The PDK used here is ASAP7 with modified .lib files: the timing, capacitance and power values were changed, while the .lef, .gds and wire RC files are unchanged. All results below are for the modified .lib, and differ from what the original PDK gives.

$ cat config.mk
export PLATFORM = asap7
export DESIGN_NAME = dino_hit_score
export DESIGN_NICKNAME = d
export VERILOG_FILES = /design/src/rtl/dino_game_defs.sv /design/src/rtl/dino_hit_score_bcd_counter4.sv /design/src/rtl/dino_hit_score.sv
export SDC_FILE = /design/constraint.sdc
export NUM_CORES = 1
export LEC_CHECK = 0
export ABC_AREA = 1
export ABC_CLOCK_PERIOD_IN_PS = 530
export BUFFER_PORTS_ARGS = -buffer_cell BUFx4_ASAP7_75t_R
export CAP_MARGIN = 20
export CORE_MARGIN = 1.5
export CORE_UTILIZATION = 55
export CORNER = WC
export DETAILED_ROUTE_END_ITERATION = 8
export PLACE_DENSITY = 0.92
export SETUP_SLACK_MARGIN = 30.0
export SLEW_MARGIN = 0
export SYNTH_ARGS = -nofsm -noshare
export SYNTH_HDL_FRONTEND = slang
export SYNTH_SLANG_ARGS = --single-unit
export WC_NLDM_LIB_FILES = /design/modified/asap7sc7p5t_AO_RVT_SS_nldm_211120.lib /design/modified/asap7sc7p5t_INVBUF_RVT_SS_nldm_220122.lib /design/modified/asap7sc7p5t_OA_RVT_SS_nldm_211120.lib /design/modified/asap7sc7p5t_SIMPLE_RVT_SS_nldm_211120.lib /design/modified/asap7sc7p5t_SEQ_RVT_SS_nldm_220123.lib
$ cat constraint.sdc
# times in ps, capacitances in fF
create_clock -name game_clk -period 530 [get_ports game_clk]
set_input_delay 53 -clock game_clk [delete_from_list [all_inputs] [get_ports game_clk]]
set_output_delay 53 -clock game_clk [all_outputs]
set_load 10 [all_outputs]
$ cat src/rtl/dino_game_defs.sv
// Shared codes, sprite geometry and the danger/dino overlap test
// used by the collision and score logic.
package dino_game_defs;

  typedef enum logic [1:0] {
    GS_INIT,
    GS_START,
    GS_END,
    GS_RESET
  } game_state_e;

  typedef enum logic [2:0] {
    DT_LOW_BIRD,
    DT_HIGH_BIRD,
    DT_SMALL_CACTUS,
    DT_MANY_CACTUS,
    DT_BIG_CACTUS,
    DT_NONE
  } danger_type_e;

  typedef enum logic {
    DINO_SIT,
    DINO_STAND
  } posture_e;

  localparam logic [10:0] GROUND         = 11'd360;
  localparam logic [10:0] DINO_X         = 11'd40;
  localparam logic [10:0] DINO_W         = 11'd44;
  localparam logic [10:0] DINO_H_STAND   = 11'd47;
  localparam logic [10:0] DINO_H_SIT     = 11'd30;
  localparam logic [10:0] LOW_BIRD_LIFT  = 11'd12;
  localparam logic [10:0] HIGH_BIRD_LIFT = 11'd34;

  localparam logic [10:0] BIRD_W   = 11'd44;
  localparam logic [10:0] BIRD_H   = 11'd33;
  localparam logic [10:0] SMALL_W  = 11'd19;
  localparam logic [10:0] SMALL_H  = 11'd36;
  localparam logic [10:0] MANY_W   = 11'd77;
  localparam logic [10:0] MANY_H   = 11'd49;
  localparam logic [10:0] BIG_W    = 11'd27;
  localparam logic [10:0] BIG_H    = 11'd50;

  // Strict AABB overlap; left edge clamps at 0 instead of wrapping.
  function automatic logic overlap(
    input logic [9:0] pos,
    input logic [2:0] typ,
    input logic       en,
    input logic [9:0] dino_pos,
    input logic       stand
  );
    logic [10:0] w, h, bot, l, r, p, dh, dtop;
    logic        vld;
    vld = en;
    w   = '0;
    h   = '0;
    bot = GROUND;
    case (typ)
      DT_LOW_BIRD: begin
        w   = BIRD_W;
        h   = BIRD_H;
        bot = GROUND - LOW_BIRD_LIFT;
      end
      DT_HIGH_BIRD: begin
        w   = BIRD_W;
        h   = BIRD_H;
        bot = GROUND - HIGH_BIRD_LIFT;
      end
      DT_SMALL_CACTUS: begin
        w = SMALL_W;
        h = SMALL_H;
      end
      DT_MANY_CACTUS: begin
        w = MANY_W;
        h = MANY_H;
      end
      DT_BIG_CACTUS: begin
        w = BIG_W;
        h = BIG_H;
      end
      default: vld = 1'b0;
    endcase
    r    = {1'b0, pos};
    l    = (r < w) ? 11'd0 : r - w;
    p    = {1'b0, dino_pos};
    dh   = stand ? DINO_H_STAND : DINO_H_SIT;
    dtop = p - dh;
    return vld
      && (l < DINO_X + DINO_W)
      && (r > DINO_X)
      && (bot - h < p)
      && (dtop < bot);
  endfunction

endpackage

$ cat src/rtl/dino_hit_score_bcd_counter4.sv
// Four-digit packed-BCD counter with synchronous clear and
// increment, holding at 9999.
module bcd_counter4 (
  input  logic        game_clk,
  input  logic        rst,
  input  logic        clr,
  input  logic        inc,
  output logic [15:0] cnt
);

  logic [15:0] nxt;
  logic        carry;

  always_comb begin
    nxt   = cnt;
    carry = 1'b1;
    for (int i = 0; i < 4; i++) begin
      if (carry) begin
        if (cnt[i*4 +: 4] == 4'd9) begin
          nxt[i*4 +: 4] = 4'd0;
        end else begin
          nxt[i*4 +: 4] = cnt[i*4 +: 4] + 4'd1;
          carry         = 1'b0;
        end
      end
    end
  end

  always_ff @(posedge game_clk or posedge rst) begin
    if (rst) begin
      cnt <= '0;
    end else if (clr) begin
      cnt <= '0;
    end else if (inc && cnt != 16'h9999) begin
      cnt <= nxt;
    end
  end

endmodule

$ cat src/rtl/dino_hit_score.sv
// Collision detect against three danger slots, sticky hit flag,
// running BCD score and session high score.
module dino_hit_score
  import dino_game_defs::*;
#(
  parameter int SCORE_DIV = 8
) (
  input  logic        game_clk,
  input  logic        rst,
  input  logic [9:0]  dino_pos,
  input  logic        dino_behavior,
  input  logic [9:0]  danger_pos1,
  input  logic [9:0]  danger_pos2,
  input  logic [9:0]  danger_pos3,
  input  logic [2:0]  danger_type1,
  input  logic [2:0]  danger_type2,
  input  logic [2:0]  danger_type3,
  input  logic        danger_en1,
  input  logic        danger_en2,
  input  logic        danger_en3,
  input  logic [1:0]  game_state,
  output logic        hit,
  output logic        hit_pulse,
  output logic [15:0] score,
  output logic [15:0] hi_score
);

  localparam logic [7:0] DIV_LAST = 8'(SCORE_DIV - 1);

  logic [9:0] pos_q;
  logic       beh_q;
  logic [9:0] dpos_q [3];
  logic [2:0] dtyp_q [3];
  logic [2:0] den_q;
  logic [1:0] gs_q;
  logic [7:0] div;

  logic coll;
  logic hit_set;
  logic run;
  logic wrap;

  // Source clocks share a root, so one sample is enough.
  always_ff @(posedge game_clk or posedge rst) begin
    if (rst) begin
      pos_q     <= '0;
      beh_q     <= 1'b0;
      dpos_q[0] <= '0;
      dpos_q[1] <= '0;
      dpos_q[2] <= '0;
      dtyp_q[0] <= '0;
      dtyp_q[1] <= '0;
      dtyp_q[2] <= '0;
      den_q     <= '0;
      gs_q      <= '0;
    end else begin
      pos_q     <= dino_pos;
      beh_q     <= dino_behavior;
      dpos_q[0] <= danger_pos1;
      dpos_q[1] <= danger_pos2;
      dpos_q[2] <= danger_pos3;
      dtyp_q[0] <= danger_type1;
      dtyp_q[1] <= danger_type2;
      dtyp_q[2] <= danger_type3;
      den_q     <= {danger_en3, danger_en2, danger_en1};
      gs_q      <= game_state;
    end
  end

  always_comb begin
    coll = overlap(dpos_q[0], dtyp_q[0], den_q[0], pos_q, beh_q)
         | overlap(dpos_q[1], dtyp_q[1], den_q[1], pos_q, beh_q)
         | overlap(dpos_q[2], dtyp_q[2], den_q[2], pos_q, beh_q);
  end

  assign run     = (gs_q == GS_START) && !hit;
  assign hit_set = coll && run;
  assign wrap    = run && (div == DIV_LAST);

  always_ff @(posedge game_clk or posedge rst) begin
    if (rst) begin
      hit       <= 1'b0;
      hit_pulse <= 1'b0;
      div       <= '0;
      hi_score  <= '0;
    end else begin
      hit_pulse <= hit_set;
      if (gs_q == GS_RESET) begin
        hit <= 1'b0;
        div <= '0;
      end else begin
        if (hit_set) hit <= 1'b1;
        if (run) div <= wrap ? 8'd0 : div + 8'd1;
      end
      // Packed BCD orders the same as plain unsigned.
      if (hit_set && score > hi_score) hi_score <= score;
    end
  end

  bcd_counter4 u_score (
    .game_clk (game_clk),
    .rst      (rst),
    .clr      (gs_q == GS_RESET),
    .inc      (wrap && !hit_set),
    .cnt      (score)
  );

endmodule
$ cat asap7_excerpts/config.mk
# Excerpt of asap7/config.mk
# The design's config.mk overrides what is set with ?=.
export DONT_USE_CELLS          = *x1p*_ASAP7* *xp*_ASAP7*
export DONT_USE_CELLS          += SDF* ICG*
export MIN_ROUTING_LAYER       ?= M2
export MIN_CLK_ROUTING_LAYER   ?= M4
export MAX_ROUTING_LAYER       ?= M7
$ cat asap7_excerpts/tech.lef
# Excerpt of asap7/lef/asap7_tech_1x_201209.lef
LAYER M1
  TYPE ROUTING ;
  DIRECTION VERTICAL ;
  PITCH 0.036 ;
  WIDTH 0.018 ;
END M1
LAYER M2
  TYPE ROUTING ;
  DIRECTION HORIZONTAL ;
  WIDTH 0.018 ;
  PITCH 0.045 0.036 ;
END M2
LAYER M3
  TYPE ROUTING ;
  DIRECTION VERTICAL ;
  PITCH 0.036 ;
  WIDTH 0.018 ;
END M3
LAYER M4
  TYPE ROUTING ;
  DIRECTION HORIZONTAL ;
  PITCH 0.048 ;
  WIDTH 0.024 ;
END M4
LAYER M5
  TYPE ROUTING ;
  DIRECTION VERTICAL ;
  PITCH 0.048 ;
  WIDTH 0.024 ;
END M5
LAYER M6
  TYPE ROUTING ;
  DIRECTION HORIZONTAL ;
  PITCH 0.064 ;
  WIDTH 0.032 ;
END M6
LAYER M7
  TYPE ROUTING ;
  DIRECTION VERTICAL ;
  PITCH 0.064 ;
  WIDTH 0.032 ;
  TYPE ROUTING ;
  DIRECTION VERTICAL ;
END M7
# Excerpt of asap7/lef/asap7sc7p5t_28_R_1x_220121a.lef
SITE asap7sc7p5t
  CLASS CORE ;
  SIZE 0.054 BY 0.270 ;
END asap7sc7p5t
$ cat asap7_excerpts/setRC.tcl
# Excerpt of asap7/setRC.tcl
# Resistance in kohm and capacitance in fF, per um of wire. Final timing uses extracted values instead.
set_layer_rc -layer M2 -resistance 4.62311E-02 -capacitance 1.84542E-01
set_layer_rc -layer M3 -resistance 3.63251E-02 -capacitance 1.53955E-01
set_layer_rc -layer M4 -resistance 2.03083E-02 -capacitance 1.89434E-01
set_layer_rc -layer M5 -resistance 1.93005E-02 -capacitance 1.71593E-01
set_layer_rc -layer M6 -resistance 1.18619E-02 -capacitance 1.76146E-01
set_layer_rc -layer M7 -resistance 1.25311E-02 -capacitance 1.47030E-01
set_wire_rc -signal -resistance 3.23151E-02 -capacitance 1.73323E-01
set_wire_rc -clock -resistance 5.13971E-02 -capacitance 1.44549E-01
$ cat asap7_excerpts/modified/cells.lib
/* modified .lib: these are not the original PDK's values */
/* An excerpt, not the whole library; the values are the modified ones that the flow read. Cells:
   for some kinds of gate, the type with the most total area after synthesis of the first run. It
   also covers part of the worst setup path after synthesis of the first run. Some of that path's
   arcs have their delay table, with only the index points near the path's slews and loads. Of an
   arc's conditions, only those that set its delay on the path are kept. Further tables are
   examples, with their first few index points only. Units and nominal conditions, the same in each
   file, are given once. Other cells, attributes and tables are omitted. */
/* /design/modified/asap7sc7p5t_AO_RVT_SS_nldm_211120.lib (modified) */
library (asap7sc7p5t_AO_RVT_SS_nldm_211120) {
  delay_model : table_lookup;
  capacitive_load_unit (1,ff);
  leakage_power_unit : "1pW";
  time_unit : "1ps";
  voltage_unit : "1V";
  nom_voltage : 0.63;
  lu_table_template (delay_template_7x7_x1) {
    variable_1 : input_net_transition;
    variable_2 : total_output_net_capacitance;
  }
  cell (AOI21x1_ASAP7_75t_R) {
    area : 0.11664;
    leakage_power () {
      value : 1826.86;
    }
    pin (Y) {
      direction : output;
      function : "(!A1 * !B) + (!A2 * !B)";
      timing () {
        related_pin : "A1";
        timing_sense : negative_unate;
        timing_type : combinational;
        cell_fall (delay_template_7x7_x1) {
          index_1 ("10, 20, 40");
          index_2 ("0.36, 0.72");
          values ( \
            "8.49194, 9.74959", \
            "10.854, 12.3028", \
            "14.1952, 16.1765" \
          );
        }
      }
    }
    pin (A1) {
      direction : input;
      capacitance : 0.813265;
    }
    pin (A2) {
      direction : input;
      capacitance : 0.699428;
    }
    pin (B) {
      direction : input;
      capacitance : 0.842417;
    }
  }
}
/* /design/modified/asap7sc7p5t_INVBUF_RVT_SS_nldm_220122.lib (modified) */
library (asap7sc7p5t_INVBUF_RVT_SS_nldm_211120) {
  lu_table_template (delay_template_7x7_x1) {
    variable_1 : input_net_transition;
    variable_2 : total_output_net_capacitance;
  }
  cell (BUFx12f_ASAP7_75t_R) {
    area : 0.26244;
    pin (Y) {
      direction : output;
      function : "A";
      timing () {
        related_pin : "A";
        timing_sense : positive_unate;
        timing_type : combinational;
        cell_rise (delay_template_7x7_x1) {
          index_1 ("20, 40");
          index_2 ("11.52, 23.04");
          values ( \
            "24.2972, 29.8654", \
            "29.5194, 35.0526" \
          );
        }
      }
    }
    pin (A) {
      direction : input;
      capacitance : 1.52305;
    }
  }
  cell (BUFx2_ASAP7_75t_R) {
    area : 0.0729;
    leakage_power () {
      value : 2149.93;
    }
    pin (Y) {
      direction : output;
      function : "A";
    }
    pin (A) {
      direction : input;
      capacitance : 0.35455;
    }
  }
  cell (INVx1_ASAP7_75t_R) {
    area : 0.04374;
    leakage_power () {
      value : 466.724;
    }
    pin (Y) {
      direction : output;
      function : "!A";
    }
    pin (A) {
      direction : input;
      capacitance : 0.61928;
    }
  }
  cell (INVx3_ASAP7_75t_R) {
    area : 0.0729;
    pin (Y) {
      direction : output;
      function : "!A";
      timing () {
        related_pin : "A";
        timing_sense : negative_unate;
        timing_type : combinational;
        cell_fall (delay_template_7x7_x1) {
          index_1 ("40, 80");
          index_2 ("1.44, 2.88");
          values ( \
            "10.0243, 13.0767", \
            "13.3949, 17.6151" \
          );
        }
      }
    }
    pin (A) {
      direction : input;
      capacitance : 1.75712;
    }
  }
}
/* /design/modified/asap7sc7p5t_OA_RVT_SS_nldm_211120.lib (modified) */
library (asap7sc7p5t_OA_RVT_SS_nldm_211120) {
  lu_table_template (delay_template_7x7_x1) {
    variable_1 : input_net_transition;
    variable_2 : total_output_net_capacitance;
  }
  power_lut_template (power_template_7x7_x1) {
    variable_1 : input_transition_time;
    variable_2 : total_output_net_capacitance;
  }
  cell (OAI21x1_ASAP7_75t_R) {
    area : 0.11664;
    leakage_power () {
      value : 2424.7;
    }
    pin (Y) {
      direction : output;
      function : "(!A1 * !A2) + (!B)";
      timing () {
        related_pin : "A2";
        timing_sense : negative_unate;
        timing_type : combinational;
        cell_rise (delay_template_7x7_x1) {
          index_1 ("5, 10, 20");
          index_2 ("0.72, 1.44, 2.88, 5.76");
          values ( \
            "10.8127, 14.1389, 20.7377, 33.8898", \
            "11.7888, 15.1168, 21.7418, 34.8988", \
            "13.6174, 16.9618, 23.5579, 36.7823" \
          );
        }
      }
      internal_power () {
        related_pin : "B";
        when : "(!A1 * A2)";
        rise_power (power_template_7x7_x1) {
          index_1 ("5, 10");
          index_2 ("0.72, 1.44");
          values ( \
            "0.296757, 0.30047", \
            "0.291482, 0.295187" \
          );
        }
      }
    }
    pin (A1) {
      direction : input;
      capacitance : 0.750615;
    }
    pin (A2) {
      direction : input;
      capacitance : 0.638288;
    }
    pin (B) {
      direction : input;
      capacitance : 0.852319;
    }
  }
}
/* /design/modified/asap7sc7p5t_SIMPLE_RVT_SS_nldm_211120.lib (modified) */
library (asap7sc7p5t_SIMPLE_RVT_SS_nldm_211120) {
  lu_table_template (delay_template_7x7_x1) {
    variable_1 : input_net_transition;
    variable_2 : total_output_net_capacitance;
  }
  power_lut_template (power_template_7x7_x1) {
    variable_1 : input_transition_time;
    variable_2 : total_output_net_capacitance;
  }
  cell (AND2x2_ASAP7_75t_R) {
    area : 0.08748;
    leakage_power () {
      value : 1716.43;
    }
    pin (Y) {
      direction : output;
      function : "(A * B)";
      timing () {
        related_pin : "A";
        timing_sense : positive_unate;
        timing_type : combinational;
        cell_rise (delay_template_7x7_x1) {
          index_1 ("5, 10");
          index_2 ("1.44, 2.88");
          values ( \
            "30.5981, 36.7334", \
            "32.14, 38.2723" \
          );
        }
      }
    }
    pin (A) {
      direction : input;
      capacitance : 0.380372;
    }
    pin (B) {
      direction : input;
      capacitance : 0.41683;
    }
  }
  cell (FAx1_ASAP7_75t_R) {
    area : 0.20412;
    pin (CON) {
      direction : output;
      function : "(!A * !B) + (!A * !CI) + (!B * !CI)";
    }
    pin (SN) {
      direction : output;
      function : "(A * B * !CI) + (A * !B * CI) + (!A * B * CI) + (!A * !B * !CI)";
      timing () {
        related_pin : "CI";
        timing_sense : positive_unate;
        timing_type : combinational;
        when : "(A * !B)";
        cell_rise (delay_template_7x7_x1) {
          index_1 ("10, 20, 40");
          index_2 ("1.44, 2.88");
          values ( \
            "57.5235, 89.3376", \
            "59.9306, 91.7544", \
            "65.1766, 97.3696" \
          );
        }
      }
    }
    pin (A) {
      direction : input;
      capacitance : 1.63098;
    }
    pin (B) {
      direction : input;
      capacitance : 1.78458;
    }
    pin (CI) {
      direction : input;
      capacitance : 1.35422;
    }
  }
  cell (MAJx2_ASAP7_75t_R) {
    area : 0.13122;
    leakage_power () {
      value : 3174.97;
    }
    pin (Y) {
      direction : output;
      function : "(A * B) + (A * C) + (B * C)";
    }
    pin (A) {
      direction : input;
      capacitance : 0.539204;
    }
    pin (B) {
      direction : input;
      capacitance : 1.01484;
    }
    pin (C) {
      direction : input;
      capacitance : 0.856142;
    }
  }
  cell (NAND2x1_ASAP7_75t_R) {
    area : 0.08748;
    leakage_power () {
      value : 1254.48;
    }
    pin (Y) {
      direction : output;
      function : "(!A) + (!B)";
      internal_power () {
        related_pin : "B";
        rise_power (power_template_7x7_x1) {
          index_1 ("5, 10, 20");
          index_2 ("0.72, 1.44, 2.88");
          values ( \
            "0.241541, 0.249096, 0.254592", \
            "0.231621, 0.241081, 0.247633", \
            "0.223918, 0.22902, 0.238572" \
          );
        }
      }
    }
    pin (A) {
      direction : input;
      capacitance : 0.665927;
    }
    pin (B) {
      direction : input;
      capacitance : 0.6656;
    }
  }
  cell (NAND3x1_ASAP7_75t_R) {
    area : 0.16038;
    pin (Y) {
      direction : output;
      function : "(!A) + (!B) + (!C)";
      timing () {
        related_pin : "B";
        timing_sense : negative_unate;
        timing_type : combinational;
        cell_rise (delay_template_7x7_x1) {
          index_1 ("10, 20");
          index_2 ("0.72, 1.44, 2.88");
          values ( \
            "14.0154, 17.4668, 24.3009", \
            "16.4228, 19.9341, 26.8459" \
          );
        }
      }
    }
    pin (A) {
      direction : input;
      capacitance : 0.867816;
    }
    pin (B) {
      direction : input;
      capacitance : 0.843199;
    }
    pin (C) {
      direction : input;
      capacitance : 0.805882;
    }
  }
  cell (NOR2x1_ASAP7_75t_R) {
    area : 0.08748;
    leakage_power () {
      value : 838.569;
    }
    pin (Y) {
      direction : output;
      function : "(!A * !B)";
      timing () {
        related_pin : "A";
        timing_sense : negative_unate;
        timing_type : combinational;
        cell_rise (delay_template_7x7_x1) {
          index_1 ("5, 10, 20");
          index_2 ("0.72, 1.44, 2.88");
          values ( \
            "17.9887, 23.9873, 35.8536", \
            "20.0941, 26.1372, 38.0523", \
            "23.7388, 29.8271, 41.8147" \
          );
        }
      }
    }
    pin (A) {
      direction : input;
      capacitance : 0.667546;
    }
    pin (B) {
      direction : input;
      capacitance : 0.678514;
    }
  }
  cell (OR3x1_ASAP7_75t_R) {
    area : 0.08748;
    leakage_power () {
      value : 1333.93;
    }
    pin (Y) {
      direction : output;
      function : "(A) + (B) + (C)";
      timing () {
        related_pin : "A";
        timing_sense : positive_unate;
        timing_type : combinational;
        cell_rise (delay_template_7x7_x1) {
          index_1 ("5, 10, 20");
          index_2 ("0.72, 1.44");
          values ( \
            "17.7107, 22.1975", \
            "19.3163, 23.8251", \
            "22.5183, 27.0032" \
          );
        }
      }
    }
    pin (A) {
      direction : input;
      capacitance : 0.587622;
    }
    pin (B) {
      direction : input;
      capacitance : 0.546666;
    }
    pin (C) {
      direction : input;
      capacitance : 0.547224;
    }
  }
  cell (TIEHIx1_ASAP7_75t_R) {
    area : 0.04374;
    leakage_power () {
      value : 0.880246;
    }
    pin (H) {
      direction : output;
      function : "1";
    }
  }
  cell (XOR2x2_ASAP7_75t_R) {
    area : 0.16038;
    leakage_power () {
      value : 2402.82;
    }
    pin (Y) {
      direction : output;
      function : "(A * !B) + (!A * B)";
      timing () {
        related_pin : "A";
        timing_sense : positive_unate;
        timing_type : combinational;
        when : "!B";
        cell_rise (delay_template_7x7_x1) {
          index_1 ("5, 10");
          index_2 ("1.44, 2.88, 5.76");
          values ( \
            "33.0445, 39.1523, 49.6759", \
            "34.5016, 40.5963, 51.1125" \
          );
        }
      }
    }
    pin (A) {
      direction : input;
      capacitance : 0.720167;
    }
    pin (B) {
      direction : input;
      capacitance : 0.765983;
    }
  }
}
/* /design/modified/asap7sc7p5t_SEQ_RVT_SS_nldm_220123.lib (modified) */
library (asap7sc7p5t_SEQ_RVT_SS_nldm_220123) {
  lu_table_template (delay_template_7x7) {
    variable_1 : input_net_transition;
    variable_2 : total_output_net_capacitance;
  }
  power_lut_template (passive_power_template_7x1) {
    variable_1 : input_transition_time;
  }
  cell (DFFASRHQNx1_ASAP7_75t_R) {
    area : 0.37908;
    leakage_power () {
      value : 2763.03;
    }
    pin (QN) {
      direction : output;
      function : "IQN";
      timing () {
        related_pin : "CLK";
        timing_sense : non_unate;
        timing_type : rising_edge;
        cell_fall (delay_template_7x7) {
          index_1 ("5, 10");
          index_2 ("1.44, 2.88, 5.76");
          values ( \
            "69.0678, 79.9984, 95.8219", \
            "70.4947, 81.4275, 97.2402" \
          );
        }
      }
    }
    pin (CLK) {
      direction : input;
      capacitance : 0.321147;
      internal_power () {
        when : "(!D * !RESETN * !SETN * !QN)";
        rise_power (passive_power_template_7x1) {
          index_1 ("5, 10");
          values ( \
            "0.284439, 0.282333" \
          );
        }
      }
    }
    pin (D) {
      direction : input;
      capacitance : 0.39058;
    }
    pin (RESETN) {
      direction : input;
      capacitance : 0.520979;
    }
    pin (SETN) {
      direction : input;
      capacitance : 0.759543;
    }
    ff (IQN,IQNN) {
      clear : "!SETN";
      clocked_on : "CLK";
      next_state : "!D";
      preset : "!RESETN";
    }
  }
}
# results with the modified .lib
Word-level counts from Yosys, hierarchy flattened
Index checks and enable logic that the tools add are counted. W data, S select, Z words.

Flip-flop bits (word level): 97. Input bits: 57. Logic and storage cells: 141.

Mux-type cells: 35. Add/sub/neg operators: 12. Bitwise operators: 2. Order comparisons: 16. Equality and inequality tests: 20. Reductions and logical operators: 38.

Operators by type and width (number): $pmux W7 S4 (3); $pmux W6 S4 (3); $pmux W6 S2 (3); $lt A10 B11 Y1 (3); $lt A11 B10 Y1 (3); $lt A11 B11 Y1 (3); $lt A11 B7 Y1 const B (3); $mux W11 (3); $sub A10 B11 Y11 (3); $sub A11 B11 Y11 (3); $mux W16 (2); $gt A10 B6 Y1 const B (3); $mux W4 (7); $mux W8 (3); $eq A3 B2 Y1 const B (6); $logic_and A1 B1 Y1 (18); $add A4 B1 Y4 const B (4); $eq A4 B4 Y1 const B (4); $gt A16 B16 Y1 (1); $ne A16 B16 Y1 const B (1); $reduce_or A5 Y1 (3); $reduce_bool A2 Y1 (6); $sub A10 B6 Y11 (1); $mux W1 (10); 12 further kinds (24).

Logic depth before layout (Yosys ltp)
Gate-level depths: netlist of the first run.

Word-level depth: 18. Depth in mapped cells: 23. Depth with buffers taken out: 21.

Cells and area by module
Synthesis of the first run repeated with hierarchy kept, for this count alone.

Cells, all modules: 904. Area total of the unflattened synthesis: 109.948 um^2.

By module, submodules not included: dino_hit_score (cells each 747, area an instance 90.935 um^2, instances 1, sequential area each 30.705 um^2); bcd_counter4 (cells each 157, area an instance 19.012 um^2, instances 1, sequential area each 6.065 um^2).

Worst setup path after synthesis of the first run
Ideal clock, no wire load.

Path type: register to register. Start point: register beh_q. End point: register hi_score[13]. Arrival time: 488.2 ps. Cell stages (with the launch flop): 22. Setup slack: 14.1 ps. Required time: 502.3 ps. Clock period less this slack: 515.9 ps. Path buffers: 1. Path through: DFFASRHQNx1 > INVx1 > NAND2x1 > NAND3x2 > FAx1 > INVx1 > NAND2x1 > INVx1 > OAI21x1 > AOI21x1 > OAI21x1 > NAND2x1 > NAND3x1 > INVx1 > NAND3x1 > NAND2x1 > OAI21x1 > INVx3 > NAND2x2 > BUFx12f > NAND2x2 > OAI21x1.

Cells in the longest elaborated chain, start to end: 8. Elaborated cells between the ends (all ways): 12. Classes of those cells: add/sub (1); order compare (3); mux (1); bitwise (2); reduce/logical (5).

Ends and longest elaborated chain: from (decl) (line dino_hit_score.sv:31) `logic beh_q;`; from (signal assigned) (line dino_hit_score.sv:58) `beh_q <= dino_behavior;`; $mux W6 (*) (line dino_game_defs.sv:85) `dh = stand ? DINO_H_STAND : DINO_H_SIT;`; $sub A10 B6 Y11 (*) (line dino_game_defs.sv:86) `dtop = p - dh;`; $lt A11 B11 Y1 (line dino_game_defs.sv:91) `&& (dtop < bot);`; $logic_and A1 B1 Y1 (line dino_game_defs.sv:91); $or A1 B1 Y1 (line dino_hit_score.sv:72) `| overlap(dpos_q[1], dtyp_q[1], den_q[1], pos_q, beh_q)`; $or A1 B1 Y1 (*) (line dino_hit_score.sv:73) `| overlap(dpos_q[2], dtyp_q[2], den_q[2], pos_q, beh_q);`; $logic_and A1 B1 Y1 (*) (line dino_hit_score.sv:77) `assign hit_set = coll && run;`; net hit_set (line dino_hit_score.sv:39) `logic hit_set;`; $logic_and A1 B1 Y1 (*) (line dino_hit_score.sv:96) `if (hit_set && score > hi_score) hi_score <= score;`; to (signal assigned) (line dino_hit_score.sv:96); to (decl) (line dino_hit_score.sv:25) `output logic [15:0] hi_score`.

The timed path passes the listed nets; every way through them passes the cells marked *. A chain may end at the register's enable or synchronous reset.

Worst setup path after layout of the first run
Start point: register pos_q[1]. End point: register hi_score[1].

Cells in the longest elaborated chain, start to end: 7. Elaborated cells between the ends (all ways): 17. Classes of those cells: add/sub (1); order compare (6); bitwise (2); reduce/logical (8).

Ends and longest elaborated chain: from (decl) (line dino_hit_score.sv:30) `logic [9:0] pos_q;`; from (signal assigned) (line dino_hit_score.sv:57) `pos_q <= dino_pos;`; $sub A10 B6 Y11 / $lt A11 B10 Y1 (equally long branches) (line dino_game_defs.sv:86, dino_game_defs.sv:90); $lt A11 B11 Y1 / $logic_and A1 B1 Y1 (equally long branches) (line dino_game_defs.sv:91, dino_game_defs.sv:90); $logic_and A1 B1 Y1 (line dino_game_defs.sv:91); $or A1 B1 Y1 (line dino_hit_score.sv:72); $or A1 B1 Y1 (*) (line dino_hit_score.sv:73); $logic_and A1 B1 Y1 (*) (line dino_hit_score.sv:77); net hit_set (line dino_hit_score.sv:39); $logic_and A1 B1 Y1 (*) (line dino_hit_score.sv:96).

Marks and branches as above.

Use of the excerpt's cells after synthesis of the first run
Cells by type: DFFASRHQNx1 (number 97, area of all instances 36.771 um^2); NAND2x1 (number 178, area of all instances 15.571 um^2); OAI21x1 (number 119, area of all instances 13.880 um^2); INVx1 (number 186, area of all instances 8.136 um^2); NAND3x1 (number 46, area of all instances 7.377 um^2); AOI21x1 (number 55, area of all instances 6.415 um^2); OR3x1 (number 22, area of all instances 1.925 um^2); BUFx2 (number 26, area of all instances 1.895 um^2); BUFx12f (number 4, area of all instances 1.050 um^2); XOR2x2 (number 6, area of all instances 0.962 um^2); NOR2x1 (number 10, area of all instances 0.875 um^2); MAJx2 (number 4, area of all instances 0.525 um^2); INVx3 (number 5, area of all instances 0.364 um^2); AND2x2 (number 4, area of all instances 0.350 um^2); FAx1 (number 1, area of all instances 0.204 um^2); TIEHIx1 (number 1, area of all instances 0.044 um^2); other types (20) (number 145, area of all instances 16.330 um^2); all cells (number 909, area of all instances 112.674 um^2).

Slew, load and delay along the worst setup path after synthesis of the first run
Ideal clock, no wire load.

Path type: register to register. Launch clock arrival: 0.0 ps.

Arc by arc: DFFASRHQNx1 (arc CLK->QN, transitions rise->fall, input transition 0.0 ps, load 4.18 fF, cell delay 85.7 ps, arrival at the output 85.7 ps); INVx1 (arc A->Y, transitions fall->rise, input transition 55.7 ps, load 3.00 fF, cell delay 28.7 ps, arrival at the output 114.4 ps); NAND2x1 (arc B->Y, transitions rise->fall, input transition 36.8 ps, load 2.16 fF, cell delay 18.5 ps, arrival at the output 132.9 ps); NAND3x2 (arc C->Y, transitions fall->rise, input transition 21.6 ps, load 2.65 fF, cell delay 22.2 ps, arrival at the output 155.1 ps); FAx1 (arc CI->SN, transitions rise->rise, input transition 28.2 ps, load 2.28 fF, cell delay 80.7 ps, arrival at the output 235.7 ps); INVx1 (arc A->Y, transitions rise->fall, input transition 98.1 ps, load 2.57 fF, cell delay 30.1 ps, arrival at the output 265.8 ps); NAND2x1 (arc B->Y, transitions fall->rise, input transition 32.5 ps, load 0.62 fF, cell delay 14.6 ps, arrival at the output 280.4 ps); INVx1 (arc A->Y, transitions rise->fall, input transition 15.3 ps, load 0.74 fF, cell delay 8.0 ps, arrival at the output 288.4 ps); OAI21x1 (arc A1->Y, transitions fall->rise, input transition 8.0 ps, load 0.81 fF, cell delay 11.9 ps, arrival at the output 300.3 ps); AOI21x1 (arc A1->Y, transitions rise->fall, input transition 17.6 ps, load 0.64 fF, cell delay 11.4 ps, arrival at the output 311.6 ps); OAI21x1 (arc A2->Y, transitions fall->rise, input transition 12.2 ps, load 0.67 fF, cell delay 11.9 ps, arrival at the output 323.6 ps); NAND2x1 (arc B->Y, transitions rise->fall, input transition 16.0 ps, load 0.81 fF, cell delay 9.3 ps, arrival at the output 332.9 ps); NAND3x1 (arc B->Y, transitions fall->rise, input transition 11.0 ps, load 0.62 fF, cell delay 13.8 ps, arrival at the output 346.6 ps); INVx1 (arc A->Y, transitions rise->fall, input transition 20.5 ps, load 0.77 fF, cell delay 9.2 ps, arrival at the output 355.8 ps); NAND3x1 (arc C->Y, transitions fall->rise, input transition 9.0 ps, load 1.51 fF, cell delay 19.7 ps, arrival at the output 375.5 ps); NAND2x1 (arc B->Y, transitions rise->fall, input transition 29.1 ps, load 0.64 fF, cell delay 10.8 ps, arrival at the output 386.2 ps); OAI21x1 (arc A2->Y, transitions fall->rise, input transition 11.3 ps, load 3.79 fF, cell delay 26.1 ps, arrival at the output 412.4 ps); INVx3 (arc A->Y, transitions rise->fall, input transition 46.5 ps, load 2.01 fF, cell delay 11.8 ps, arrival at the output 424.2 ps); NAND2x2 (arc A->Y, transitions fall->rise, input transition 12.1 ps, load 4.42 fF, cell delay 19.6 ps, arrival at the output 443.8 ps); BUFx12f (arc A->Y, transitions rise->rise, input transition 30.2 ps, load 13.76 fF, cell delay 28.0 ps, arrival at the output 471.8 ps); NAND2x2 (arc B->Y, transitions rise->fall, input transition 19.3 ps, load 0.85 fF, cell delay 8.8 ps, arrival at the output 480.6 ps); OAI21x1 (arc B->Y, transitions fall->rise, input transition 16.0 ps, load 0.39 fF, cell delay 7.6 ps, arrival at the output 488.2 ps).

Arrival time: 488.2 ps. Required time: 502.3 ps. Setup slack: 14.1 ps.

# results with the modified .lib
==> results of run 1 <==
[where the power goes]
| part | switching [mW] | internal, mW | total (mW) | leakage (nW) |
|---|---|---|---|---|
| clock | 0.0458 | 0.0936 | 0.139 | 40.4 |
| sequential | 0.0126 | 0.179 | 0.192 | 149 |
| combinational | 0.0989 | 0.112 | 0.212 | 1220 |
| total | 0.157 | 0.384 | 0.543 | 1410 |
[cell families after synthesis]
logic type | after synthesis
AO/OA/AOI/OAI | 250
XOR/XNOR | 7
adder cells (fa/ha/maj) | 5
buffers and inverters | 249
flip-flops | 97
other | 1
AND/OR/NAND/NOR | 300
[Yosys cell counts (all sizes together)]
| cell | number |
|---|---|
| FA | 1 |
| AOI21 | 55 |
| XNOR2 | 1 |
| NAND2 | 211 |
| OAI21 | 119 |
| NOR2 | 12 |
| INV | 207 |
| OR2 | 1 |
| OAI22 | 2 |
| MAJ | 4 |
| AOI22 | 1 |
| TIEHI | 1 |
| XOR2 | 6 |
| AOI211 | 4 |
| AO22 | 6 |
| OR4 | 2 |
| NAND3 | 47 |
| AO221 | 2 |
| AND4 | 1 |
| AO32 | 6 |
| DFFASRHQN | 97 |
| OA211 | 1 |
| AO21 | 44 |
| OR3 | 22 |
| BUF | 42 |
| AND2 | 4 |
| OA21 | 10 |
[area by class of cell]
| cell class | instances | share of cell area |
|---|---|---|
| inverter | 207 | 0.07029 |
| sequential | 97 | 0.2732 |
| tie | 97 | 0.03152 |
| timing repair buffer | 170 | 0.1251 |
| clock inverter | 2 | 0.001083 |
| tap | 104 | 0.02253 |
| multi-input combinational | 562 | 0.4627 |
| clock buffer | 13 | 0.01365 |
[per-layer routing]
layer,vias up,global-route usage,part of all wire
M3,491,0.1901,0.53
M4,73,0.01939,0.10
M6,0,0,0
M7,-,0,0
M1,3208,-,-
M2,4343,0.1956,0.34
M5,0,0.01893,0.029
[worst max-delay path, delay by kind of cell (launching register included)]
kind,cells,cell delay (ps)
compound gates,5,73
fa+ha+maj,1,65
buf+inv,7,115
flops,1,84
simple gates,9,136
[metrics by stage]
step / power (mW) / std cells / area, um^2 / setup WS [ps]
floorplan: 0.3596 / 1005 / 116.9 / 30.41
global placement: 0.3924 / 1171 / 126.7 / 35.07
detailed placement: 0.3951 / 1171 / 126.7 / 22.77
CTS: 0.5407 / 1242 / 133.0 / 31.03
global route: 0.5585 / 1252 / 134.6 / 8.061
finish: 0.5428 / 1252 / 134.6 / 28.61
[registers in the layout, summed over array words and instances, names as in the netlist]
name,count
div,8
pos_q,10
beh_q,1
gs_q,2
u_score.cnt,16
hit_pulse,1
dtyp_q,9
hi_score,16
hit,1
dpos_q,30
den_q,3
[cells in the final DEF (no fill, tap or decap), types with 4 or more instances in the layout]
| cell | synthesis | layout |
|---|---|---|
| INVx3 | 5 | 5 |
| NAND2x2 | 33 | 39 |
| INVx2 | 16 | 19 |
| AOI211x1 | 4 | 4 |
| BUFx2 | 26 | 57 |
| OA21x2 | 10 | 10 |
| OR3x1 | 22 | 22 |
| AO32x1 | 6 | 6 |
| DFFASRHQNx1 | 97 | 97 |
| BUFx4 | 0 | 100 |
| NOR2x1 | 10 | 10 |
| AO22x1 | 6 | 6 |
| NAND3x1 | 46 | 46 |
| BUFx6f | 8 | 22 |
| OAI21x1 | 119 | 119 |
| NAND2x1 | 178 | 172 |
| MAJx2 | 4 | 4 |
| AOI21x1 | 55 | 55 |
| AND2x2 | 4 | 4 |
| AO21x1 | 44 | 44 |
| INVx1 | 186 | 184 |
| TIEHIx1 | 1 | 97 |
| XOR2x2 | 6 | 6 |
[final timing paths]
path / startpoint / endpoint / slack, ps / cells past startpoint
max in group asynchronous: rst / dpos_q[13]$_DFF_PP0_ / 439 / 3
min: danger_pos2[9] / dpos_q[19]$_DFF_PP0_ / 8 / 2
min in group asynchronous: rst / dpos_q[29]$_DFF_PP0_ / 23 / 3
max: pos_q[1]$_DFF_PP0_ / hi_score[1]$_DFFE_PP0P_ / 29 / 22
max reg2reg: pos_q[1]$_DFF_PP0_ / hi_score[1]$_DFFE_PP0P_ / 29 / 22
min reg2reg: div[7]$_DFFE_PP0P_ / div[7]$_DFFE_PP0P_ / 57 / 1
[what timing repair did]
item | CTS | global route
setup endpoints to repair | 15 | 26
gates resized for setup | 2 | 7
endpoints found under the hold margin | 55 | 0
pin swaps | 3 | 8
cloned | 0 | 3
setup buffers | 1 | 7
hold buffers | 55 | 0
==> flow_summary_export.csv, run 1 <==
group,metric,value,unit
outcome,status,"complete, no violations",
global_routing,grt_pass1_vias,7782,
logic_synthesis,synth_area_leaders,"DFFASRHQNx1 (33%), NAND2x1 (14%), OAI21x1 (12%), INVx1 (7.2%), NAND3x1 (6.5%)",
place,port_buffers,90,
setup_path,cp_data_arrival_time,550,ps
setup_path,slowest_stage,"DFFASRHQNx1",
pwr,power-per-cell-area,4032,nW/um^2
final_layout,num-nets-final,1202,
final_layout,num_antenna_cells,0,
drt,firstDrtPassIters,4,
sta,tns,0,ps
setup_path,cpPeakStageDelay,84,ps
sta,fmax,1994,MHz
floorplanning,coreArea,200.2,um^2
logic_synthesis,yosysSeqAreaShare,0.3263,
logic_synthesis,synth_warnings,1,
logic_synthesis,yosys.area.top_type_share,0.3263,
logic_synthesis,syn_avg_cell_area,0.1240,um^2
logic_synthesis,syn-cell-area,112.7,um^2
sta,period_minus_slack,501.4,ps
sta,hold_violations,0,
clocking,cts_buffers,9,
place,dpl.hpwl,1717,um
flow_run,drv_cap,0,
pwr,p_leak,1406,nW
logic_synthesis,synth_compound_area_frac,0.2503,
sta,rsz0062_at_grt,"true",
drt,vias_per_cell,6.482,
sta,holdWs,8.453,ps
drt,routed-wl-m3,1141,um
floorplanning,num_io_pins,91,
setup_path,crit_required,578,ps
sta,min_period_over_period,0.9460,
worst_hold_path,hold_class,"in -> reg",
global_routing,grt_pass1_wl,3583,um
logic_synthesis,synthAdderAreaFrac,0.006470,
floorplanning,start_util,0.5629,
logic_synthesis,synthSimpleGateAreaFrac,0.2830,
floorplanning,chipHeight,17.31,um
clocking,cts_root_buffer,"BUFx4",
final_layout,utilization,0.6726,
global_routing,grt_overflow_total,0,
pwr,ir_worst_vdd,2.495,mV
clocking,cts.sinks,97,
logic_synthesis,yosysTopAreaCell,"DFFASRHQNx1",
final_layout,drive_above_1_share,0.2413,
setup_path,start_kind,"flop",
sta,finalClockSkew,5.253,ps
sta,maxSlewViolCount,0,
floorplanning,dieArea,299.7,um^2
setup_path,worstPathMaxFanout,5,
drt,wirelength,2155,um
setup_path,worstPathCellList,"INVx2 -> NAND2x2 -> INVx2 -> NAND3x2 -> FAx1 -> INVx1 -> NAND2x1 -> INVx1 -> OAI21x1 -> AOI21x1 -> OAI21x1 -> NAND2x1 -> NAND3x1 -> INVx1 -> NAND3x1 -> NAND2x1 -> OAI21x1 -> INVx3 -> NAND2x2 -> BUFx6f -> NAND2x1 -> OAI21x1",
logic_synthesis,ys_seq_elements,97,
logic_synthesis,synth_xor_area_frac,0.009964,
clocking,h-tree-depth,3,
drt,num_vias,8115,
setup_path,cp-end-kind,"flop",
clocking,cts_tree,"built",
drt,wl_m2,735,um
global_routing,grt_use_total,0.08763,
setup_path,path_class,"reg -> reg",
logic_synthesis,synth.distinct_cells,36,
floorplanning,num_rows,52,
sta,setup-violations-final,0,
floorplanning,dieWidth,17.31,um
drt,ant_nets,0,
final_layout,multi_input_area,62.29,um^2
logic_synthesis,synth_comb_area_leader,"simple AND/OR/NAND/NOR gates",
drt,drt-initial-drc-count,133,
drt,wire_per_inst,1.721,um
final_layout,area_delta_synth_final,19.47,%
final_layout,num-fill-cells,895,
global_routing,grt_max_degree,98,
clocking,clk_latency,72,ps
drt,m4_length,215,um
logic_synthesis,synth_cells,909,
drt,drc,0,
sta,tightest_slew,194.6,ps
clocking,cts.clk_slew.worst_paths,30,ps
place,place.gp.congestion,0.5815,
clocking,clockBufferDepth,2,
final_layout,regArea,36.77,um^2
sta,relSlewSlack,0.3920,
(Power assumes the default switching activity.)
==> run 2: changes to the inputs <==
Settings changed: ABC_CLOCK_PERIOD_IN_PS 530 to 511, CORE_UTILIZATION 55 to 60, PLACE_DENSITY 0.92 to 0.95.
Clock period 530 ps to 511 ps, I/O delays scaled along.
# results with the modified .lib
==> run 2 against run 1 <==
Against the previous run:
- register-to-register slack worse by 18 ps
- sequential power increased by 3%
- first-iteration DRC count up 0.75%
- utilization up 6.3 points
- global-route usage increased by 0.99 points
- design area increased by 0.76%
- total power rose by 7.3%
- flip-flop and latch count did not move
- die area decreased by 6.9%
- non-clock buffer count grew 8
- combinational power rose by 5%
- highest routed layer unchanged
==> flow_summary_export.csv, run 2 (synthesized netlist as in run 1, its figures left out) <==
group,metric,value,unit
drt,num_vias,8337,
drt,wirelength,2249,um
final_layout,num-nets-final,1210,
setup_path,reg2reg_to,"hi_score[9]$_DFFE_PP0P_",
pwr,power-per-cell-area,4295,nW/um^2
sta,tns,0,ps
global_routing,grt_overflow_total,0,
pwr,power,0.5826,mW
global_routing,grt_pass1_wl,3657,um
global_routing,grt_pass1_vias,7918,
setup_path,rr_startpoint,"pos_q[1]$_DFF_PP0_",
setup_path,crit_required,563,ps
sta,relSlewSlack,0.3165,
final_layout,mostFrequentLayoutCells,"INVx1 (184), NAND2x1 (174), OAI21x1 (119)",
sta,period_minus_slack,500.5,ps
final_layout,largest_reg_flops,30,
drt,wire_per_inst,1.789,um
pwr,p_sw_frac,0.2941,
sta,rsz0062_at_grt,"true",
clocking,clockBufferDepth,2,
setup_path,cp_data_arrival_time,552,ps
final_layout,final_cell_area,135.6,um^2
place,placed_area,126.8,um^2
place,dpl.hpwl,1718,um
pwr,combPwrFrac,0.382,
setup_path,worstPathMaxFanout,17,
final_layout,regArea,36.77,um^2
final_layout,fin_cells,1257,
pwr,power.switching,0.1714,mW
place,post-place-ws,13.78,ps
clocking,cts_buffers,9,
global_routing,grt_max_degree,57,
pwr,p_leak,1424,nW
clocking,cts_tree,"built",
place,port_buffers,90,
pwr,pwr-share-seq,0.341,
final_layout,multi_input_area,62.43,um^2
drt,m4_length,210,um
final_layout,final_common_cell,"INVx1",
floorplanning,dieWidth,16.70,um
outcome,status,"complete, no violations",
clocking,cts.clk_slew.worst_paths,33,ps
clocking,cts_root_buffer,"BUFx4",
sta,finalClockSkew,6.174,ps
worst_hold_path,min_from,"danger_en3",
pwr,clock_power_share,0.278,
pwr,ir_worst_vdd,2.592,mV
place,dp_cells,1168,
final_layout,utilization,0.7354,
final_layout,drive_above_1_share,0.2472,
sta,maxSlewViolCount,0,
global_routing,grt_use_total,0.09757,
drt,firstDrtPassIters,4,
flow_run,drv_cap,0,
worst_hold_path,hold_class,"in -> reg",
sta,tightest_slew,218.7,ps
clocking,h-tree-depth,3,
drt,wl_m2,743,um
sta,holdWs,4.620,ps
drt,drt-initial-drc-count,134,
setup_path,cp-end-kind,"flop",
drt,drc,0,
floorplanning,chipHeight,16.70,um
setup_path,rrSetupSlack,10,ps
floorplanning,num_rows,50,
floorplanning,dieArea,279.0,um^2
sta,hold_violations,0,
worst_hold_path,hold_path_end,"den_q[2]$_DFF_PP0_",
final_layout,num-fill-cells,768,
pwr,intPower,0.4098,mW
sta,min_period_over_period,0.9795,
floorplanning,num_io_pins,91,
worst_hold_path,hold_depth,2,
place,place.gp.congestion,0.5834,
sta,final.setup.worst_slack,10.48,ps
sta,setup-violations-final,0,
drt,vias_per_cell,6.632,
drt,ant_nets,0,
drt,routed-wl-m3,1227,um
clocking,cts.sinks,97,
floorplanning,coreArea,184.4,um^2
sta,fmax,1998,MHz
setup_path,start_kind,"flop",
final_layout,num_antenna_cells,0,
setup_path,r2r_cells,22,
floorplanning,start_util,0.6109,
final_layout,regMostFlops,"dpos_q",
final_layout,reg.largest.list,"dpos_q x30, hi_score x16, u_score.cnt x16",
clocking,clk_latency,74,ps
setup_path,path_class,"reg -> reg",
final_layout,area_delta_synth_final,20.38,%
## run 2: cell types whose count changed in the layout (fill, tap and decap cells not counted), sizes merged
cell	previous run	this run
BUF	183	190
INV	209	211
## run 2: area by class of cell
cell class	count	share of cell area
timing repair buffer	178	0.1291
clock buffer	12	0.01408
tap	100	0.02150
sequential	97	0.2711
clock inverter	4	0.002902
multi-input combinational	562	0.4603
tie	97	0.03128
inverter	207	0.06976
## run 2: power groups by stage
stage          logic (mW)  registers, mW  clock network (mW)
2_1_floorplan       0.178          0.195                   0
3_3_place_gp        0.205          0.202                   0
3_5_place_dp        0.207          0.203                   0
4_1_cts             0.218          0.198               0.162
5_1_grt             0.232          0.199               0.167
6_report            0.222          0.198               0.162
## run 2: metal layers
layer | up-vias | GRT usage | share of wire
M6 | 0 | 0 | 0
M2 | 4537 | 0.2104 | 0.33
M7 | - | 0 | 0
M1 | 3223 | - | -
M5 | 0 | 0.02112 | 0.030
M4 | 72 | 0.02558 | 0.093
M3 | 505 | 0.2138 | 0.55
## run 2: how the worst max path moves through the flow
stage | from | to | slack (ps) | cells after the start
global route | pos_q[1]$_DFF_PP0_ | hi_score[15]$_DFFE_PP0P_ | -11 | 22
finish | pos_q[1]$_DFF_PP0_ | hi_score[9]$_DFFE_PP0P_ | 10 | 22
CTS | pos_q[1]$_DFF_PP0_ | hi_score[3]$_DFFE_PP0P_ | 18 | 22
floorplan | beh_q$_DFF_PP0_ | hi_score[13]$_DFFE_PP0P_ | 14 | 21
global placement | pos_q[1]$_DFF_PP0_ | hi_score[14]$_DFFE_PP0P_ | 24 | 22
detailed placement | pos_q[1]$_DFF_PP0_ | hi_score[15]$_DFFE_PP0P_ | 14 | 22
## run 2: repair_timing
action                                  in CTS  in global routing
endpoints found under the setup margin      21                 31
setup buffers                                2                  5
resized for setup                            4                  5
cloned                                       0                  1
hold buffers                                55                 10
endpoints found under the hold margin       55                 10
pin swaps                                    2                 14
## run 2: worst max-delay path: stages, from the launching register on
cell	delay, ps
DFFASRHQNx1	86
INVx2	16
NAND2x2	15
INVx2	10
NAND3x2	21
FAx1	65
INVx1	29
NAND2x1	18
INVx1	10
OAI21x1	12
AOI21x1	11
OAI21x1	12
NAND2x1	10
NAND3x1	13
INVx1	10
NAND3x1	17
NAND2x1	12
OAI21x1	31
INVx3	14
NAND2x2	16
BUFx12f	25
NAND2x2	11
OAI21x1	7
==> run 3: changes to the inputs <==
Settings changed: CTS_BUF_LIST from default to BUFx2_ASAP7_75t_R.
# results with the modified .lib
==> run 3 against run 2 <==
Against the previous run:
- final cell count increased by 3.7%
- flip-flop and latch count is the same
- combinational power increased by 4%
- critical endpoint is now u_score.cnt[12]$_DFFE_PP0P_
- die area did not move
- largest power group unchanged
- non-clock buffer count grew 46
==> flow_summary_export.csv, run 3 (synthesized netlist as in run 1, its figures left out) <==
group,metric,value,unit
outcome,status,"complete, no violations",
final_layout,num-fill-cells,774,
sta,finalClockSkew,10.33,ps
clocking,clk_latency,81,ps
sta,final.setup.worst_slack,0.8663,ps
clocking,cts.sinks,97,
pwr,p_leak,1435,nW
sta,min_period_over_period,0.9983,
final_layout,final_common_cell,"INVx1",
setup_path,cp-end-kind,"flop",
drt,num_vias,8620,
place,place.gp.congestion,0.5834,
final_layout,multi_input_area,62.17,um^2
place,dpl.hpwl,1718,um
clocking,cts_buffers,9,
final_layout,utilization,0.7468,
global_routing,grt_pass1_vias,8165,
drt,drt-initial-drc-count,109,
sta,relSlewSlack,0.3211,
sta,setup-violations-final,0,
setup_path,crit_required,569,ps
setup_path,worstPathMaxFanout,6,
final_layout,num-nets-final,1256,
clocking,cts_tree,"built",
sta,tightest_slew,217.2,ps
final_layout,area_delta_synth_final,22.24,%
drt,vias_per_cell,6.616,
floorplanning,num_rows,50,
setup_path,crit_path_frequent_cell,"OAI21x1",
final_layout,reg.largest.list,"dpos_q x30, hi_score x16, u_score.cnt x16",
drt,wirelength,2323,um
sta,fmax,1960,MHz
flow_run,drv_cap,0,
clocking,cts_root_buffer,"BUFx2",
floorplanning,dieWidth,16.70,um
pwr,ir_worst_vdd,1.646,mV
setup_path,worstPathCellList,"INVx2 -> NAND2x2 -> INVx2 -> NAND3x2 -> FAx1 -> BUFx6f -> NAND3x1 -> INVx1 -> OAI21x1 -> INVx1 -> OAI21x1 -> INVx1 -> AOI211x1 -> NAND2x1 -> NAND2x1 -> OAI21x1 -> BUFx6f -> AOI21x1 -> BUFx6f -> OAI21x1 -> OAI21x1",
pwr,power-per-cell-area,3737,nW/um^2
place,port_buffers,90,
final_layout,regArea,36.77,um^2
clocking,cts.clk_slew.worst_paths,57,ps
drt,ant_nets,0,
floorplanning,coreArea,184.4,um^2
setup_path,path_class,"reg -> reg",
global_routing,grt_overflow_total,0,
sta,period_minus_slack,510.1,ps
sta,maxSlewViolCount,0,
global_routing,grt_max_degree,57,
global_routing,grt_use_total,0.1014,
sta,tns,0,ps
worst_hold_path,hold_class,"in -> reg",
setup_path,cp_data_arrival_time,568,ps
final_layout,num_antenna_cells,0,
floorplanning,num_io_pins,91,
place,post-place-ws,13.78,ps
floorplanning,dieArea,279.0,um^2
final_layout,drive_above_1_share,0.2735,
floorplanning,start_util,0.6109,
final_layout,mostFrequentLayoutCells,"INVx1 (185), NAND2x1 (174), OAI21x1 (119), BUFx2 (119)",
global_routing,grt_pass1_wl,3796,um
setup_path,cpPeakStageDelay,91,ps
setup_path,slowest_stage,"DFFASRHQNx1",
drt,drc,0,
drt,wire_per_inst,1.783,um
drt,firstDrtPassIters,5,
sta,rsz0062_at_grt,"true",
floorplanning,chipHeight,16.70,um
sta,hold_violations,0,
clocking,h-tree-depth,3,
final_layout,largest_reg_flops,30,
final_layout,regMostFlops,"dpos_q",
clocking,clockBufferDepth,2,
setup_path,start_kind,"flop",
## run 3: cell count changes in the layout (fill, tap and decap cells not counted)
cell,delta
INVx3,+2
NAND3x1,+2
BUFx24,-2
BUFx2,+54
BUFx4f,-1
NAND3x2,-2
INVx1,+1
BUFx4,-9
BUFx6f,+1
## run 3: metal layers
layer / vias up / GRT usage / wire length (um)
M7: - / 0 / 0
M2: 4643 / 0.2145 / 751
M1: 3317 / - / -
M6: 0 / 0 / 0
M4: 81 / 0.02224 / 221
M3: 579 / 0.2246 / 1265
M5: 0 / 0.02802 / 84
## run 3: worst max-delay path, delay by kind of cell (launching register included)
kind | cells | cell delay, ps
compound gates | 7 | 100
fa+ha+maj | 1 | 74
buf+inv | 8 | 143
flops | 1 | 91
simple gates | 5 | 77
## run 3: worst paths after layout
check / startpoint / slack, ps / depth (start not counted) / end
setup / recovery: pos_q[1]$_DFF_PP0_ / 0.9 / 21 / u_score.cnt[12]$_DFFE_PP0P_
hold / removal: dino_pos[5] / 11 / 3 / pos_q[5]$_DFF_PP0_
setup reg to reg: pos_q[1]$_DFF_PP0_ / 0.9 / 21 / u_score.cnt[12]$_DFFE_PP0P_
hold reg to reg: div[7]$_DFFE_PP0P_ / 59 / 1 / div[7]$_DFFE_PP0P_
max in group asynchronous: rst / 356 / 3 / div[0]$_DFFE_PP0P_
min in group asynchronous: rst / 31 / 2 / dpos_q[29]$_DFF_PP0_
## run 3: report_power, final
group,switching (mW),internal [mW]
Clock,0.0547,0.0322
Sequential,0.0131,0.184
Combinational,0.105,0.124
Total,0.173,0.340
## run 3: cell type report
cell class              count  area share
tie cells                  97     0.03080
flip-flops and latches     97      0.2670
inverters                 207     0.06870
well taps                 100     0.02117
repair buffers            224      0.1520
clock buffers               9    0.004763
clock inverters             7    0.004234
multi-input cells         562      0.4514
## run 3: timing repair
action,in CTS,in global routing
hold endpoints to repair,55,0
cloned,0,1
setup buffers,2,6
hold buffers,110,0
pin swaps,2,17
gates resized for setup,4,3
setup endpoints to repair,24,31
## run 3: metrics by stage
| step | cell area [um^2] | cells | power (mW) | hold slack [ps] |
|---|---|---|---|---|
| after CTS | 136.7 | 1296 | 0.5104 | 9.963 |
| after detailed placement | 126.8 | 1168 | 0.4099 | 58.85 |
| after global placement | 126.8 | 1168 | 0.4070 | 57.25 |
| final | 137.7 | 1303 | 0.5147 | 11.41 |
| after global routing | 137.7 | 1303 | 0.5308 | 1.688 |
| after floorplan | 117.0 | 1005 | 0.3732 | 36.58 |
